## config.mk

```make
export PLATFORM = asap7
export DESIGN_NAME = prga_prog_receiver_flat
export DESIGN_NICKNAME = d
export VERILOG_FILES = /design/src/rtl/prga_prog_receiver_pkg.sv /design/src/rtl/prga_prog_receiver_if.sv /design/src/rtl/prga_prog_deser.sv /design/src/rtl/prga_prog_receiver.sv /design/src/flat_wrapper.sv
export SDC_FILE = /design/constraint.sdc
export NUM_CORES = 1
export LEC_CHECK = 0
export ABC_AREA = 1
export BUFFER_PORTS_ARGS = -buffer_cell BUFx2_ASAP7_75t_R
export CAP_MARGIN = 20
export CORE_UTILIZATION = 59
export CORNER = TC
export CTS_BUF_LIST = BUFx8_ASAP7_75t_R BUFx16f_ASAP7_75t_R
export CTS_CLUSTER_DIAMETER = 5
export DETAILED_ROUTE_END_ITERATION = 6
export GPL_ROUTABILITY_DRIVEN = 0
export PLACE_DENSITY = 0.86
export REMOVE_ABC_BUFFERS = 1
export SYNTH_ARGS = -nofsm -noshare
export SYNTH_HDL_FRONTEND = slang
export SYNTH_SLANG_ARGS = --single-unit
```

## constraint.sdc

```tcl
# times in ps, capacitances in fF
create_clock -name prog_clk -period 628 [get_ports prog_clk]
set_input_delay 0 -clock prog_clk [delete_from_list [all_inputs] [get_ports prog_clk]]
set_output_delay 0 -clock prog_clk [all_outputs]
set_load 1 [all_outputs]
```

## src/rtl/prga_prog_receiver_pkg.sv

```systemverilog
// rtl/prga_prog_receiver_pkg.sv - shared state enum and default sizes for the bitstream receiver
package prga_prog_receiver_pkg;

  localparam int DEF_WORD_W    = 32;
  localparam int DEF_NUM_WORDS = 64;
  localparam int DEF_ADDR_W    = 6;

  typedef enum logic [1:0] {
    ST_IDLE  = 2'd0,
    ST_SHIFT = 2'd1,
    ST_DONE  = 2'd2,
    ST_ERROR = 2'd3
  } prog_state_t;

  // Bits needed for a counter that must be able to hold max_val itself.
  function automatic int cnt_width(input int max_val);
    return (max_val < 1) ? 1 : $clog2(max_val + 1);
  endfunction

endpackage

```

## src/rtl/prga_prog_receiver_if.sv

```systemverilog
// rtl/prga_prog_receiver_if.sv - loader-side and config-memory-side signals of the bitstream receiver
interface prga_prog_receiver_if
  import prga_prog_receiver_pkg::*;
#(
  parameter int WORD_W = DEF_WORD_W,
  parameter int ADDR_W = DEF_ADDR_W
);
  logic              prog_rst;
  logic              prog_we;
  logic              prog_din;
  logic              prog_done;
  logic              prog_dout;
  logic              prog_we_o;
  logic              cfg_we;
  logic [ADDR_W-1:0] cfg_addr;
  logic [WORD_W-1:0] cfg_data;
  logic              cfg_ready;
  logic              fabric_en;
  logic              err;

  modport master (
    output prog_rst, prog_we, prog_din, prog_done, cfg_ready,
    input  prog_dout, prog_we_o, cfg_we, cfg_addr, cfg_data, fabric_en, err
  );

  modport slave (
    input  prog_rst, prog_we, prog_din, prog_done, cfg_ready,
    output prog_dout, prog_we_o, cfg_we, cfg_addr, cfg_data, fabric_en, err
  );

endinterface

```

## src/rtl/prga_prog_deser.sv

```systemverilog
// rtl/prga_prog_deser.sv - serial-to-parallel shifter with bit counter and word-complete strobe
module prga_prog_deser
  import prga_prog_receiver_pkg::*;
#(
  parameter  int WORD_W = DEF_WORD_W,
  localparam int CNT_W  = cnt_width(WORD_W)
) (
  input  logic              i_clk,
  input  logic              i_rst_n,
  input  logic              i_clr,
  input  logic              i_en,
  input  logic              i_din,
  output logic [CNT_W-1:0]  o_bit_cnt,
  output logic              o_word_done,
  output logic [WORD_W-1:0] o_word
);

  // Only WORD_W-1 bits are stored: the final bit is taken straight from i_din
  // so the complete word is available on the edge that finishes it.
  logic [WORD_W-2:0] r_shift;
  logic [CNT_W-1:0]  r_bit_cnt;

  assign o_word      = {r_shift, i_din};
  assign o_word_done = i_en && (r_bit_cnt == CNT_W'(WORD_W - 1));
  assign o_bit_cnt   = r_bit_cnt;

  always_ff @(posedge i_clk or negedge i_rst_n) begin
    if (!i_rst_n) begin
      r_shift   <= '0;
      r_bit_cnt <= '0;
    end else if (i_clr) begin
      r_shift   <= '0;
      r_bit_cnt <= '0;
    end else if (i_en) begin
      r_shift   <= o_word[WORD_W-2:0];
      r_bit_cnt <= o_word_done ? '0 : r_bit_cnt + CNT_W'(1);
    end
  end

endmodule

```

## src/rtl/prga_prog_receiver.sv

```systemverilog
// rtl/prga_prog_receiver.sv - serial bitstream receiver feeding a word-wide configuration memory
module prga_prog_receiver
  import prga_prog_receiver_pkg::*;
#(
  parameter int WORD_W    = DEF_WORD_W,
  parameter int NUM_WORDS = DEF_NUM_WORDS,
  parameter int ADDR_W    = DEF_ADDR_W
) (
  input  logic                  prog_clk,
  input  logic                  prog_rst_n,
  prga_prog_receiver_if.slave   bus
);

  localparam int BIT_CNT_W  = cnt_width(WORD_W);
  localparam int WORD_CNT_W = cnt_width(NUM_WORDS);

  prog_state_t           r_state;
  logic [WORD_CNT_W-1:0] r_word_cnt;
  logic                  r_cfg_we;
  logic [ADDR_W-1:0]     r_cfg_addr;
  logic [WORD_W-1:0]     r_cfg_data;
  logic                  r_fabric_en;
  logic                  r_err;
  logic                  r_dout;
  logic                  r_we_o;

  logic                  w_active;
  logic                  w_full;
  logic                  w_bit_en;
  logic                  w_hs;
  logic                  w_go_err;
  logic                  w_go_done;
  logic [BIT_CNT_W-1:0]  w_bit_cnt;
  logic                  w_word_done;
  logic [WORD_W-1:0]     w_word;

  assign w_active = (r_state == ST_IDLE) || (r_state == ST_SHIFT);
  assign w_full   = (r_word_cnt == WORD_CNT_W'(NUM_WORDS));
  assign w_bit_en = w_active && bus.prog_we && !w_full;
  assign w_hs     = r_cfg_we && bus.cfg_ready;

  prga_prog_deser #(
    .WORD_W (WORD_W)
  ) u_deser (
    .i_clk       (prog_clk),
    .i_rst_n     (prog_rst_n),
    .i_clr       (bus.prog_rst),
    .i_en        (w_bit_en),
    .i_din       (bus.prog_din),
    .o_bit_cnt   (w_bit_cnt),
    .o_word_done (w_word_done),
    .o_word      (w_word)
  );

  // A bit arriving with prog_done is counted first; prog_done is judged only
  // on a cycle without a bit, so the check always sees the settled counters.
  always_comb begin
    w_go_err = 1'b0;
    if (w_active) begin
      if (bus.prog_we) begin
        w_go_err = w_full || (w_word_done && r_cfg_we && !bus.cfg_ready);
      end else if (bus.prog_done) begin
        w_go_err = (r_state == ST_IDLE) || !w_full || (w_bit_cnt != '0);
      end
    end
  end

  // A still-pending last word holds off DONE without being an error.
  assign w_go_done = (r_state == ST_SHIFT) && !bus.prog_we && bus.prog_done &&
                     w_full && (w_bit_cnt == '0) && !r_cfg_we;

  always_ff @(posedge prog_clk or negedge prog_rst_n) begin
    if (!prog_rst_n) begin
      r_state     <= ST_IDLE;
      r_word_cnt  <= '0;
      r_cfg_we    <= 1'b0;
      r_cfg_addr  <= '0;
      r_cfg_data  <= '0;
      r_fabric_en <= 1'b0;
      r_err       <= 1'b0;
      r_dout      <= 1'b0;
      r_we_o      <= 1'b0;
    end else if (bus.prog_rst) begin
      r_state     <= ST_IDLE;
      r_word_cnt  <= '0;
      r_cfg_we    <= 1'b0;
      r_cfg_addr  <= '0;
      r_cfg_data  <= '0;
      r_fabric_en <= 1'b0;
      r_err       <= 1'b0;
      r_dout      <= 1'b0;
      r_we_o      <= 1'b0;
    end else begin
      r_dout <= w_active && bus.prog_din;
      r_we_o <= w_active && bus.prog_we;
      if (w_go_err) begin
        r_state     <= ST_ERROR;
        r_err       <= 1'b1;
        r_cfg_we    <= 1'b0;
        r_fabric_en <= 1'b0;
      end else begin
        if (w_hs) begin
          r_cfg_we <= 1'b0;
        end
        // A word finishing on the handshake cycle simply reloads the holding register.
        if (w_word_done) begin
          r_cfg_we   <= 1'b1;
          r_cfg_data <= w_word;
          r_cfg_addr <= ADDR_W'(r_word_cnt);
          r_word_cnt <= r_word_cnt + WORD_CNT_W'(1);
        end
        if ((r_state == ST_IDLE) && w_bit_en) begin
          r_state <= ST_SHIFT;
        end
        if (w_go_done) begin
          r_state     <= ST_DONE;
          r_fabric_en <= 1'b1;
        end
      end
    end
  end

  assign bus.prog_dout = r_dout;
  assign bus.prog_we_o = r_we_o;
  assign bus.cfg_we    = r_cfg_we;
  assign bus.cfg_addr  = r_cfg_addr;
  assign bus.cfg_data  = r_cfg_data;
  assign bus.fabric_en = r_fabric_en;
  assign bus.err       = r_err;

endmodule
```

## src/flat_wrapper.sv

```systemverilog
// flat-port wrapper written by rule: the top's interface ports become plain ports
module prga_prog_receiver_flat import prga_prog_receiver_pkg::*;
#(
  parameter int WORD_W    = DEF_WORD_W,
  parameter int NUM_WORDS = DEF_NUM_WORDS,
  parameter int ADDR_W    = DEF_ADDR_W
)
  (prog_clk, prog_rst_n, bus_prog_rst, bus_prog_we, bus_prog_din, bus_prog_done, bus_cfg_ready, bus_prog_dout, bus_prog_we_o, bus_cfg_we, bus_cfg_addr, bus_cfg_data, bus_fabric_en, bus_err);
  prga_prog_receiver_if #(.WORD_W(WORD_W), .ADDR_W(ADDR_W)) bus_i ();
  input  logic prog_clk;
  input  logic prog_rst_n;
  input wire logic [$bits(bus_i.prog_rst)-1:0] bus_prog_rst;
  input wire logic [$bits(bus_i.prog_we)-1:0] bus_prog_we;
  input wire logic [$bits(bus_i.prog_din)-1:0] bus_prog_din;
  input wire logic [$bits(bus_i.prog_done)-1:0] bus_prog_done;
  input wire logic [$bits(bus_i.cfg_ready)-1:0] bus_cfg_ready;
  output wire logic [$bits(bus_i.prog_dout)-1:0] bus_prog_dout;
  output wire logic [$bits(bus_i.prog_we_o)-1:0] bus_prog_we_o;
  output wire logic [$bits(bus_i.cfg_we)-1:0] bus_cfg_we;
  output wire logic [$bits(bus_i.cfg_addr)-1:0] bus_cfg_addr;
  output wire logic [$bits(bus_i.cfg_data)-1:0] bus_cfg_data;
  output wire logic [$bits(bus_i.fabric_en)-1:0] bus_fabric_en;
  output wire logic [$bits(bus_i.err)-1:0] bus_err;
  assign bus_i.prog_rst = bus_prog_rst;
  assign bus_i.prog_we = bus_prog_we;
  assign bus_i.prog_din = bus_prog_din;
  assign bus_i.prog_done = bus_prog_done;
  assign bus_i.cfg_ready = bus_cfg_ready;
  assign bus_prog_dout = bus_i.prog_dout;
  assign bus_prog_we_o = bus_i.prog_we_o;
  assign bus_cfg_we = bus_i.cfg_we;
  assign bus_cfg_addr = bus_i.cfg_addr;
  assign bus_cfg_data = bus_i.cfg_data;
  assign bus_fabric_en = bus_i.fabric_en;
  assign bus_err = bus_i.err;
  prga_prog_receiver #(.WORD_W(WORD_W), .NUM_WORDS(NUM_WORDS), .ADDR_W(ADDR_W)) u_core (.prog_clk(prog_clk), .prog_rst_n(prog_rst_n), .bus(bus_i));
endmodule
```

Word-level counts from Yosys, hierarchy flattened
Cells that the tools add are included.
- register bits after elaboration: 89
- input bits: 7
- output and inout port bits: 43
- $add $sub $neg: 2
- equal/unequal tests: 4
- muxes and demuxes: 32
- reduce and logical (&&, ||, !) cells: 31
- operators by type and width (cell ; number):
    two-way mux 32 bit ; 3
    two-way mux 31 bit ; 2
    two-way mux 6 bit ; 6
    two-way mux 7 bit ; 3
    two-way mux 1 bit ; 14
    logical AND 1 bit ; 13
    two-way mux 2 bit ; 4
    nonzero test 4 bit ; 2
    adder 7 x 1 -> 7 bit (second input constant) ; 1
    equality test 7 bit (second input constant) ; 1
    adder 6 x 1 -> 6 bit (second input constant) ; 1
    equality test 6 x 5 -> 1 bit (second input constant) ; 1
    zero test 6 bit ; 1
    nonzero test 2 bit ; 3
    nonzero test 6 bit ; 1
    zero test 1 bit ; 4
    logical OR 1 bit ; 4
    nonzero test 3 bit ; 1
    equality test 2 x 1 -> 1 bit (second input constant) ; 1
    zero test 2 bit ; 1
    inequality test 2 bit (second input constant) ; 1
    AND reduction 2 bit ; 1

Depth between registers and ports, before layout
Gate-level depths: netlist of run 1.
- depth after elaboration: 12
- gate-level depth with buffers: 11

By module
Synthesis of run 1 repeated with hierarchy kept, for this count alone.
- cells, all modules: 505
- area total of the unflattened synthesis: 72.710 um^2
- modules (own cells, without submodules) (module ; instances ; cells each ; area each (um^2) ; sequential area each (um^2)):
    prga_prog_receiver ; 1 ; 364 ; 48.887 ; 19.712
    prga_prog_deser ; 1 ; 141 ; 23.824 ; 14.026

Worst setup path after synthesis of run 1
No wires, ideal clock.
- kind: flip-flop to flip-flop
- start point: register u_core.r_word_cnt[0]
- end point: register u_core.r_word_cnt[6]
- setup time: 28.2 ps
- arrival time: 309.0 ps
- required time: 599.8 ps
- slack: 290.7 ps
- stages on the path, launching flop included: 11
- path buffers: 1
- period minus slack after synthesis: 337.3 ps
- cell sequence: DFFASRHQNx1 NAND2x1 NOR2x1 AOI21x1 INVx3 NOR2x2 AOI21x1 OAI21x1 NAND2x2 BUFx12f OAI21x1
- word-level cells in the longest chain between the ends: 11
- RTL lines (item ; RTL line ; source):
    start: declaration ; prga_prog_receiver.sv:18 ; logic [WORD_CNT_W-1:0] r_word_cnt;
    start signal: assignment ; prga_prog_receiver.sv:110 ; r_word_cnt <= r_word_cnt + WORD_CNT_W'(1);
    equality test 7 bit ; prga_prog_receiver.sv:38 ; assign w_full = (r_word_cnt == WORD_CNT_W'(NUM_WORDS));
    zero test 1 bit ; prga_prog_receiver.sv:39, prga_prog_receiver.sv:63 ;
    logical AND 1 bit ; prga_prog_receiver.sv:39 ; assign w_bit_en = w_active && bus.prog_we && !w_full;
    logical AND 1 bit ; prga_prog_deser.sv:24 ; assign o_word_done = i_en && (r_bit_cnt == CNT_W'(WORD_W - 1));
    logical AND 1 bit (2 in series) ; prga_prog_receiver.sv:61 ; w_go_err = w_full || (w_word_done && r_cfg_we && !bus.cfg_ready);
    logical OR 1 bit ; prga_prog_receiver.sv:61 ;
    two-way mux 1 bit ; prga_prog_receiver.sv:60 ; if (bus.prog_we) begin
    two-way mux 1 bit ; prga_prog_receiver.sv:59 ; if (w_active) begin
    inequality test 2 bit (no line) ; - ;
    AND reduction 2 bit (no line) ; - ;
Several ways; a longest one is shown, not always the timed one. The select of a mux whose other input is x is not followed.
A chain may end at the register's enable or synchronous reset.

Final worst setup path of run 1
- start point: register u_core.r_word_cnt[3]
- end point: register u_core.r_cfg_addr[0] (netlist: u_core.bus.cfg_addr[0])
- word-level cells in the longest chain between the ends: 11
- RTL lines (item ; RTL line ; source):
    equality test 7 bit (*) ; prga_prog_receiver.sv:38 ;
    zero test 1 bit ; prga_prog_receiver.sv:39, prga_prog_receiver.sv:63 ;
    logical AND 1 bit ; prga_prog_receiver.sv:39 ;
    logical AND 1 bit ; prga_prog_deser.sv:24 ;
    logical AND 1 bit (2 in series) ; prga_prog_receiver.sv:61 ;
    logical OR 1 bit ; prga_prog_receiver.sv:61 ;
    two-way mux 1 bit ; prga_prog_receiver.sv:60 ;
    two-way mux 1 bit ; prga_prog_receiver.sv:59 ;
    inequality test 2 bit (no line) ; - ;
    AND reduction 2 bit (no line) (*) ; - ;
    end signal: assignment ; prga_prog_receiver.sv:109 ; r_cfg_addr <= ADDR_W'(r_word_cnt);
    end: declaration ; prga_prog_receiver.sv:20 ; logic [ADDR_W-1:0] r_cfg_addr;
Mark *: on every way between the ends. The rest lies on a longest branch, timed or not.

==> flow_results.org, run 1 <==
** Run status
- Result of the run :: finished, final reports clean

** Floorplan
- The floorplan step set the die height to 12.49 um.
- Number of core rows :: 38
- The die covers 156.1 um2.
- Starting utilization of the core area :: 0.6077
- Width of the chip :: 12.49 um
- 50 I/O pins were placed.
- In this run the standard cell core region covers 106.9 um2.

** Power
- Switching power as a share of total power :: 0.3436
- Leakage dissipation :: 54.01 nW
- Part of the total power dissipated in combinational logic :: 0.111
- Peak supply drop :: 1.662 mV
- Sum of internal, switching and leakage power :: 0.2426 mW
- The share of total power dissipated in sequential elements is 0.393.
- P per Cell Area :: 3197 nW/um2
- Cell internal power was estimated by the tool at 0.1592 mW.
- Sw Pwr :: 0.08337 mW
- Fraction of power consumed by the clock network :: 0.496

** STA
- Final Max Slew Viols :: 0
- Headroom to the max-slew limit came out at 0.2472.
- Dividing the final minimum period by the clock period gives 0.7609.
- Final-report setup violation count :: 0
- Post-Route Setup TNS :: 0 ps
- Hold is met by 4.070 ps.
- Slew at the pin with the worst max-slew slack :: 240.9 ps
- Final Hold Viols :: 0
- Setup repair after global routing left no endpoint under its margin.
- Setup Skew :: 3.440 ps
- Based on the critical path, the design can be clocked at up to 2093 MHz.
- Post-layout min period :: 477.9 ps

** Place
- Port buffer count :: 49
- Once placement completed, the tool counted placed cells totaling 635.
- Summed over all nets, the half-perimeter wirelength after detailed placement is 726.7 um.

** Logic synthesis
- Xor/xnor cell area share of the yosys netlist :: 0.002468
- After synthesis the netlist holds a flip-flop and latch count of 89.
- Counting flops with an async set or reset pin after synthesis yields a share of 1.000.
- Of the total synthesized cell area, the portion taken by full adders, half adders and majority gates is 0.
- For this run, the number of Yosys warnings is 1.
- Of the synthesized area, sequential elements account for 0.5192.
- The synthesized netlist occupies a cell area of 64.98 um2.
- Per-instance average area after synthesis :: 0.1474 um2
- By area, the combinational part of the netlist is dominated by simple AND/OR/NAND/NOR gates.
- Post-synthesis simple-gate area fraction :: 0.2154
- After synthesis, the netlist uses 26 different library cells.
- Most common flop cell mapped by yosys :: DFFASRHQNx1_ASAP7_75t_R
- Cell count after synthesis :: 441
- Complex-gate fraction of the synthesized area :: 0.1784

** Detailed routing
- DRC viols :: 0
- Via Count :: 4016
- Wires add up to 993 um.
- Using the TritonRoute via totals, the vias-per-cell ratio works out to 6.076.
- First-pass DRT Iterations :: 3
- In this run the remaining antenna-violating nets after routing total 0.
- After detailed routing, the average wire length per cell comes to 1.502 um.
- First DRT Iteration DRCs :: 93

** Clock network
- In this run, CTS created clock tree buffers numbering 9.
- Number of clock sinks seen by CTS :: 89
- The longest clock path from root to sink contains 2 buffers.
- Buffers added to address setup during post-CTS repair amount to 0.
- CTS placed an instance of BUFx8_ASAP7_75t_R at the clock tree root.
- The clock reaches the later pin of the worst-skew pair after 55 ps.
- TritonCTS built the clock tree.
- The clock tree synthesis step divided the H-tree into 3 levels.
- Clock-pin slew was measured on the worst setup and hold paths at 18 ps.

** Global routing
- The via count of the first global-routing pass came to 3898.
- Overflow left after global routing :: 0
- Pin count of the biggest net entering global routing :: 43
- Global-route usage over all layers :: 0.08538
- Global-route wire length before repair :: 1722 um

** Worst setup path
- STA classifies the critical path endpoint as a flip-flop.
- At the worst endpoint, the arrival time is 510 ps.
- Critical path peak fanout :: 42
- Crit Path Class :: flip-flop to flip-flop
- For the worst setup path, the data required time is 660 ps.
- STA classifies the critical path startpoint as a flip-flop.

** Final layout
- Number of standard cells in the layout, taps in and fillers out :: 661
- At the end of the flow, the number of nets in the layout was 587.
- The repair_antennas step left the layout with diodes totalling 0.
- Layout cell share with drive strength beyond 1 :: 0.2051
- The area growth from synthesis to layout is 16.81%.
- Once layout is complete, the utilization of the core stands at 0.7098.
- In the layout the commonest cells are DFFASRHQNx1_ASAP7_75t_R, TIEHIx1_ASAP7_75t_R, INVx1_ASAP7_75t_R, OAI21x1_ASAP7_75t_R, BUFx2_ASAP7_75t_R.

** Hold path
- The tightest min-delay check is of the input port to flip-flop type.

** Flow run
- The tool flagged a number of max-cap violations equal to 0.
==> stage by stage <==
stage / area, um2 / setup WS, ps
2_1_floorplan: 66.13 / 97.58
3_3_place_gp: 72.26 / 173.8
3_5_place_dp: 72.90 / 166.5
4_1_cts: 75.90 / 158.9
5_1_grt: 75.90 / 129.4
6_report: 75.90 / 150.1
==> power groups by stage <==
stage | clock network, mW | logic (mW) | registers [mW]
6_report | 0.120 | 0.0270 | 0.0953
5_1_grt | 0.127 | 0.0288 | 0.0953
4_1_cts | 0.122 | 0.0269 | 0.0954
3_5_place_dp | 0 | 0.0258 | 0.0979
3_3_place_gp | 0 | 0.0242 | 0.0979
2_1_floorplan | 0 | 0.0155 | 0.0977
==> sequential cells by signal (all words and copies together), names as in the netlist <==
register,flops
u_core.bus.cfg_data,32
u_core.u_deser.r_shift,31
u_core.r_word_cnt,7
u_core.bus.cfg_addr,6
u_core.u_deser.o_bit_cnt,6
u_core.r_state,2
u_core.bus.cfg_we,1
u_core.bus.err,1
u_core.bus.fabric_en,1
u_core.bus.prog_dout,1
u_core.bus.prog_we_o,1
==> Yosys cell counts (4+ instances only) <==
| library cell | n | share of area |
|---|---|---|
| INVx1_ASAP7_75t_R | 60 | 0.040 |
| NOR2x1_ASAP7_75t_R | 56 | 0.075 |
| AO21x1_ASAP7_75t_R | 30 | 0.040 |
| NAND2x1_ASAP7_75t_R | 49 | 0.066 |
| AND2x2_ASAP7_75t_R | 32 | 0.043 |
| BUFx3_ASAP7_75t_R | 5 | 0.0067 |
| BUFx2_ASAP7_75t_R | 13 | 0.015 |
| DFFASRHQNx1_ASAP7_75t_R | 89 | 0.52 |
| AND3x1_ASAP7_75t_R | 10 | 0.013 |
| OAI21x1_ASAP7_75t_R | 61 | 0.11 |
| AOI21x1_ASAP7_75t_R | 12 | 0.022 |
| BUFx12f_ASAP7_75t_R | 4 | 0.016 |
==> timing repair <==
item,CTS,global route
resized for setup,0,0
hold endpoints to repair,54,0
hold buffers,10,0
endpoints found under the setup margin,0,0
==> worst paths after layout <==
| kind | from | end | slack, ps | cells past startpoint |
|---|---|---|---|---|
| setup / recovery | u_core.r_word_cnt[3] | u_core.bus.cfg_addr[0] | 150 | 9 |
| hold / removal | bus_prog_din | u_core.bus.cfg_data[0] | 4 | 5 |
| setup reg to reg | u_core.r_word_cnt[3] | u_core.bus.cfg_addr[0] | 150 | 9 |
| hold reg to reg | u_core.bus.cfg_addr[2] | u_core.bus.cfg_addr[2] | 56 | 1 |
| max in group asynchronous | prog_rst_n | u_core.bus.err | 506 | 7 |
| min in group asynchronous | prog_rst_n | u_core.bus.cfg_data[16] | 12 | 5 |
==> layout make-up <==
cell class / count / area, um2
clock buffer: 10 / 1.750
multi-input combinational: 265 / 25.75
inverter: 62 / 2.756
sequential: 89 / 33.74
timing repair buffer: 64 / 5.278
fill: 535 / 31.03
clock inverter: 6 / 0.5249
tap: 76 / 2.216
tie: 89 / 3.893
==> cells by family (layout without fill, tap and decap cells) <==
logic type / after synthesis / after routing
buffers and inverters: 86 / 142
DFF: 89 / 89
and+or+nand+nor: 157 / 157
AOI/OAI and AO/OA: 107 / 107
other: 1 / 89
xor gates and xnor gates: 1 / 1
==> per-layer routing <==
layer,up-vias,wire [um],global-route usage
M1,1557,-,-
M2,2232,353,0.1854
M3,188,515,0.1752
M4,39,84,0.02827
M5,0,40,0.03140
M6,0,0,0
M7,-,0,0
==> critical path, stage by stage (launching register included) <==
cell	delay [ps]
DFFASRHQNx1_ASAP7_75t_R	92
NAND2x2_ASAP7_75t_R	26
NOR2x1_ASAP7_75t_R	19
AOI21x1_ASAP7_75t_R	53
INVx3_ASAP7_75t_R	58
NOR2x2_ASAP7_75t_R	24
AOI21x1_ASAP7_75t_R	13
OAI21x1_ASAP7_75t_R	31
NAND2x2_ASAP7_75t_R	82
OAI21x1_ASAP7_75t_R	32
Note: power is estimated with default switching activity, not from simulation.
==> inputs of run 2 (changes only) <==
Settings changed: CORE_UTILIZATION 59 to 54, PLACE_DENSITY 0.86 to 0.83.
Clock period 628 ps to 438 ps, I/O delays scaled along.
==> flow_results.org, run 2 (synthesis results as in run 1) <==
** Run status
- Result of the run: finished, final reports clean (unchanged).

** Worst setup path
- The critical path launch point type is a flip-flop (unchanged).
- Critical path peak fanout :: 23 (was 42)
- The nature of the critical path endpoint is a flip-flop (unchanged).
- Reg2reg path depth :: 10 (was 9)
- The data required time of the worst path was 473 ps (was 660 ps).
- The kind of critical path was flip-flop to flip-flop (unchanged).
- CP arrival :: 414 ps (was 510 ps)

** Power
- The total power draw was 0.3400 mW (was 0.2426 mW).
- Switching power as a share of total power :: 0.3514 (was 0.3436)
- Sw Pwr :: 0.1195 mW (was 0.08337 mW)
- The total internal power came to 0.2204 mW (was 0.1592 mW).
- The relative contribution of combinational cells to total power was 0.114 (was 0.111).
- The largest voltage drop on the vdd net came to 2.790 mV (was 1.662 mV).
- The power share of the sequential group is 0.402 (was 0.393).
- The proportion of power drawn by the clock network is 0.483 (was 0.496).
- The power per standard cell area was 4485 nW/um2 (was 3197 nW/um2).
- Leakage dissipation :: 53.71 nW (was 54.01 nW)

** Floorplan
- The die outline area is 168.2 um2 (was 156.1 um2).
- The effective utilization at floorplan is 0.5516 (was 0.6077).
- The core footprint came to 117.8 um2 (was 106.9 um2).
- The row count is 40 (was 38).
- Die boundary height :: 12.97 um (was 12.49 um)
- Top-level port count :: 50 (unchanged)
- Width of the chip :: 12.97 um (was 12.49 um)

** Place
- Worst slack at placement :: 59.03 ps (was 166.5 ps)
- Port buffer count :: 49 (unchanged)
- The estimated wirelength of the detail-placed design came to 751.4 um (was 726.7 um).
- Placed cell count :: 643 (was 635)

** Clock network
- The TritonCTS clock tree is built (unchanged).
- Number of clock sinks seen by CTS :: 89 (unchanged)
- Total clock buffers created by CTS :: 9 (unchanged)
- The H-tree depth was 3 (unchanged).
- The clock transition at the register clock pins on the worst setup and hold paths after CTS was 18 ps (about the same).
- Clock network latency to the later pin of the worst-skew pair :: 55 ps (about the same)
- The post-cts resize count is 0 (unchanged).
- The deepest clock path buffer count was 2 (unchanged).
- The clock tree root driver cell is BUFx8_ASAP7_75t_R (unchanged).

** Global routing
- The via count of the first global-routing pass was 4046 (was 3898).
- The global router's overall resource usage was 0.08297 (was 0.08538).
- Pin count of the biggest net entering global routing :: 58 (was 43)
- The wire length of the first global-routing pass is 1836 um (was 1722 um).
- Overflow left after global routing :: 0 (unchanged)

** STA
- Slew at the pin with the worst max-slew slack :: 264.7 ps (was 240.9 ps)
- RSZ-0062 raised after global routing: no (unchanged).
- The timing-limited maximum frequency came to 2639 MHz (was 2093 MHz).
- Post-layout min period :: 378.9 ps (was 477.9 ps)
- The worst hold-check slack is 4.393 ps (was 4.070 ps).
- Tcrit/Tclk final :: 0.8652 (was 0.7609)
- Final Hold Viols :: 0 (unchanged)
- Minimum setup slack in the final design :: 59.05 ps (was 150.1 ps)
- The number of pins with negative max-slew slack in the final report came to 0 (unchanged).
- The setup-violating endpoint count in the final report was 0 (unchanged).
- Setup Skew :: 3.577 ps (was 3.440 ps)
- Worst rel slew slack :: 0.1729 (was 0.2472)

** Final layout
- The area of the multi-input gates was 25.75 um2 (unchanged).
- The antenna cell count came to 0 (unchanged).
- The final design utilization came to 0.6434 (was 0.7098).
- Max reg flops :: 32 (unchanged)
- Number of standard cells in the layout, taps in and fillers out :: 668 (was 661)
- The number of nets in the layout was 590 (was 587).
- Syn-to-layout area delta :: 16.65% (was 16.81%)
- Most frequent cells in the layout :: DFFASRHQNx1_ASAP7_75t_R, TIEHIx1_ASAP7_75t_R, OAI21x1_ASAP7_75t_R (was DFFASRHQNx1_ASAP7_75t_R, TIEHIx1_ASAP7_75t_R, INVx1_ASAP7_75t_R, OAI21x1_ASAP7_75t_R, BUFx2_ASAP7_75t_R)
- The count of fill cells added during filler insertion is 645 (was 535).
- FF/Latch Area :: 33.74 um2 (unchanged)
- The proportion of layout cells with a drive suffix above 1 is 0.2109 (was 0.2051).

** Detailed routing
- The remaining routing DRC violations came to 0 (unchanged).
- The remaining antenna violation count was 0 (unchanged).
- The routed length per placed instance is 1.585 um (was 1.502 um).
- The total vias in the final route came to 4086 (was 4016).
- The via count normalized by instance count was 6.117 (was 6.076).
- First-pass DRT Iterations :: 4 (was 3)
- The number of DRC markers in iteration 0 was 142 (was 93).
- The total detailed-routing wirelength is 1059 um (was 993 um).

** Hold path
- Hold Path Class :: input port to flip-flop (unchanged)
- The worst hold path depth came to 2 (was 5).

** Flow run
- The max-capacitance violation count was 0 (unchanged).
-- run 2: changes by cell type in the layout (fill, tap and decap cells not counted) --
| cell | before | now |
|---|---|---|
| BUFx3_ASAP7_75t_R | 3 | 7 |
| INVx2_ASAP7_75t_R | 1 | 5 |
| INVx4_ASAP7_75t_R | 3 | 0 |
| BUFx16f_ASAP7_75t_R | 2 | 0 |
| BUFx6f_ASAP7_75t_R | 1 | 3 |
| BUFx2_ASAP7_75t_R | 58 | 57 |
| BUFx8_ASAP7_75t_R | 10 | 9 |
| INVx1_ASAP7_75t_R | 61 | 60 |
| INVx5_ASAP7_75t_R | 1 | 2 |
-- run 2: power by group through the flow --
stage	Clock [mW]	Combinational (mW)	Sequential (mW)
6_report	0.164	0.0389	0.137
5_1_grt	0.173	0.0415	0.137
3_5_place_dp	0	0.0374	0.140
3_3_place_gp	0	0.0369	0.140
2_1_floorplan	0	0.0223	0.140
4_1_cts	0.166	0.0388	0.137
-- run 2: worst max-delay path, stage by stage (launching register included) --
cell,delay [ps]
DFFASRHQNx1_ASAP7_75t_R,91
NAND2x2_ASAP7_75t_R,26
NOR2x1_ASAP7_75t_R,19
NAND2x1_ASAP7_75t_R,29
NOR2x1_ASAP7_75t_R,22
OAI21x1_ASAP7_75t_R,26
INVx2_ASAP7_75t_R,12
OAI21x1_ASAP7_75t_R,31
NAND2x2_ASAP7_75t_R,32
BUFx6f_ASAP7_75t_R,41
OAI21x1_ASAP7_75t_R,19
-- run 2: metrics by stage --
step / TNS, ps / instance area (um2)
after detailed placement: 0 / 73.02
after global routing: 0 / 75.80
final: 0 / 75.80
after CTS: 0 / 75.80
after global placement: 0 / 73.02
after floorplan: -3492 / 66.13
-- run 2: final timing paths --
check / from / end / slack [ps]
max reg2reg: u_core.r_word_cnt[3] / u_core.bus.cfg_data[31] / 59
min in group asynchronous: prog_rst_n / u_core.u_deser.r_shift[13] / 5
min reg2reg: u_core.bus.cfg_data[26] / u_core.bus.cfg_data[26] / 56
min: bus_prog_rst / u_core.r_state[1] / 4
max: u_core.r_word_cnt[3] / u_core.bus.cfg_data[31] / 59
max in group asynchronous: prog_rst_n / u_core.u_deser.o_bit_cnt[3] / 337
-- run 2: area by class of cell --
| cell class | count | share of cell area |
|---|---|---|
| inverters | 62 | 0.03635 |
| tie cells | 89 | 0.05136 |
| multi-input cells | 265 | 0.3397 |
| repair buffers | 67 | 0.06867 |
| clock inverters | 7 | 0.007309 |
| well taps | 80 | 0.03078 |
| flip-flops and latches | 89 | 0.4451 |
| clock buffers | 9 | 0.02077 |
-- run 2: repair_timing --
item	in CTS	in global routing
endpoints found under the hold margin	62	0
hold buffers	9	0
setup buffers	0	0
-- run 2: per-layer routing --
layer | vias to the layer above | routed length (um) | track usage
M7 | - | 0 | 0
M6 | 0 | 0 | 0
M5 | 2 | 26 | 0.02274
M4 | 41 | 88 | 0.02273
M3 | 210 | 570 | 0.1817
M2 | 2270 | 373 | 0.1781
M1 | 1563 | - | -
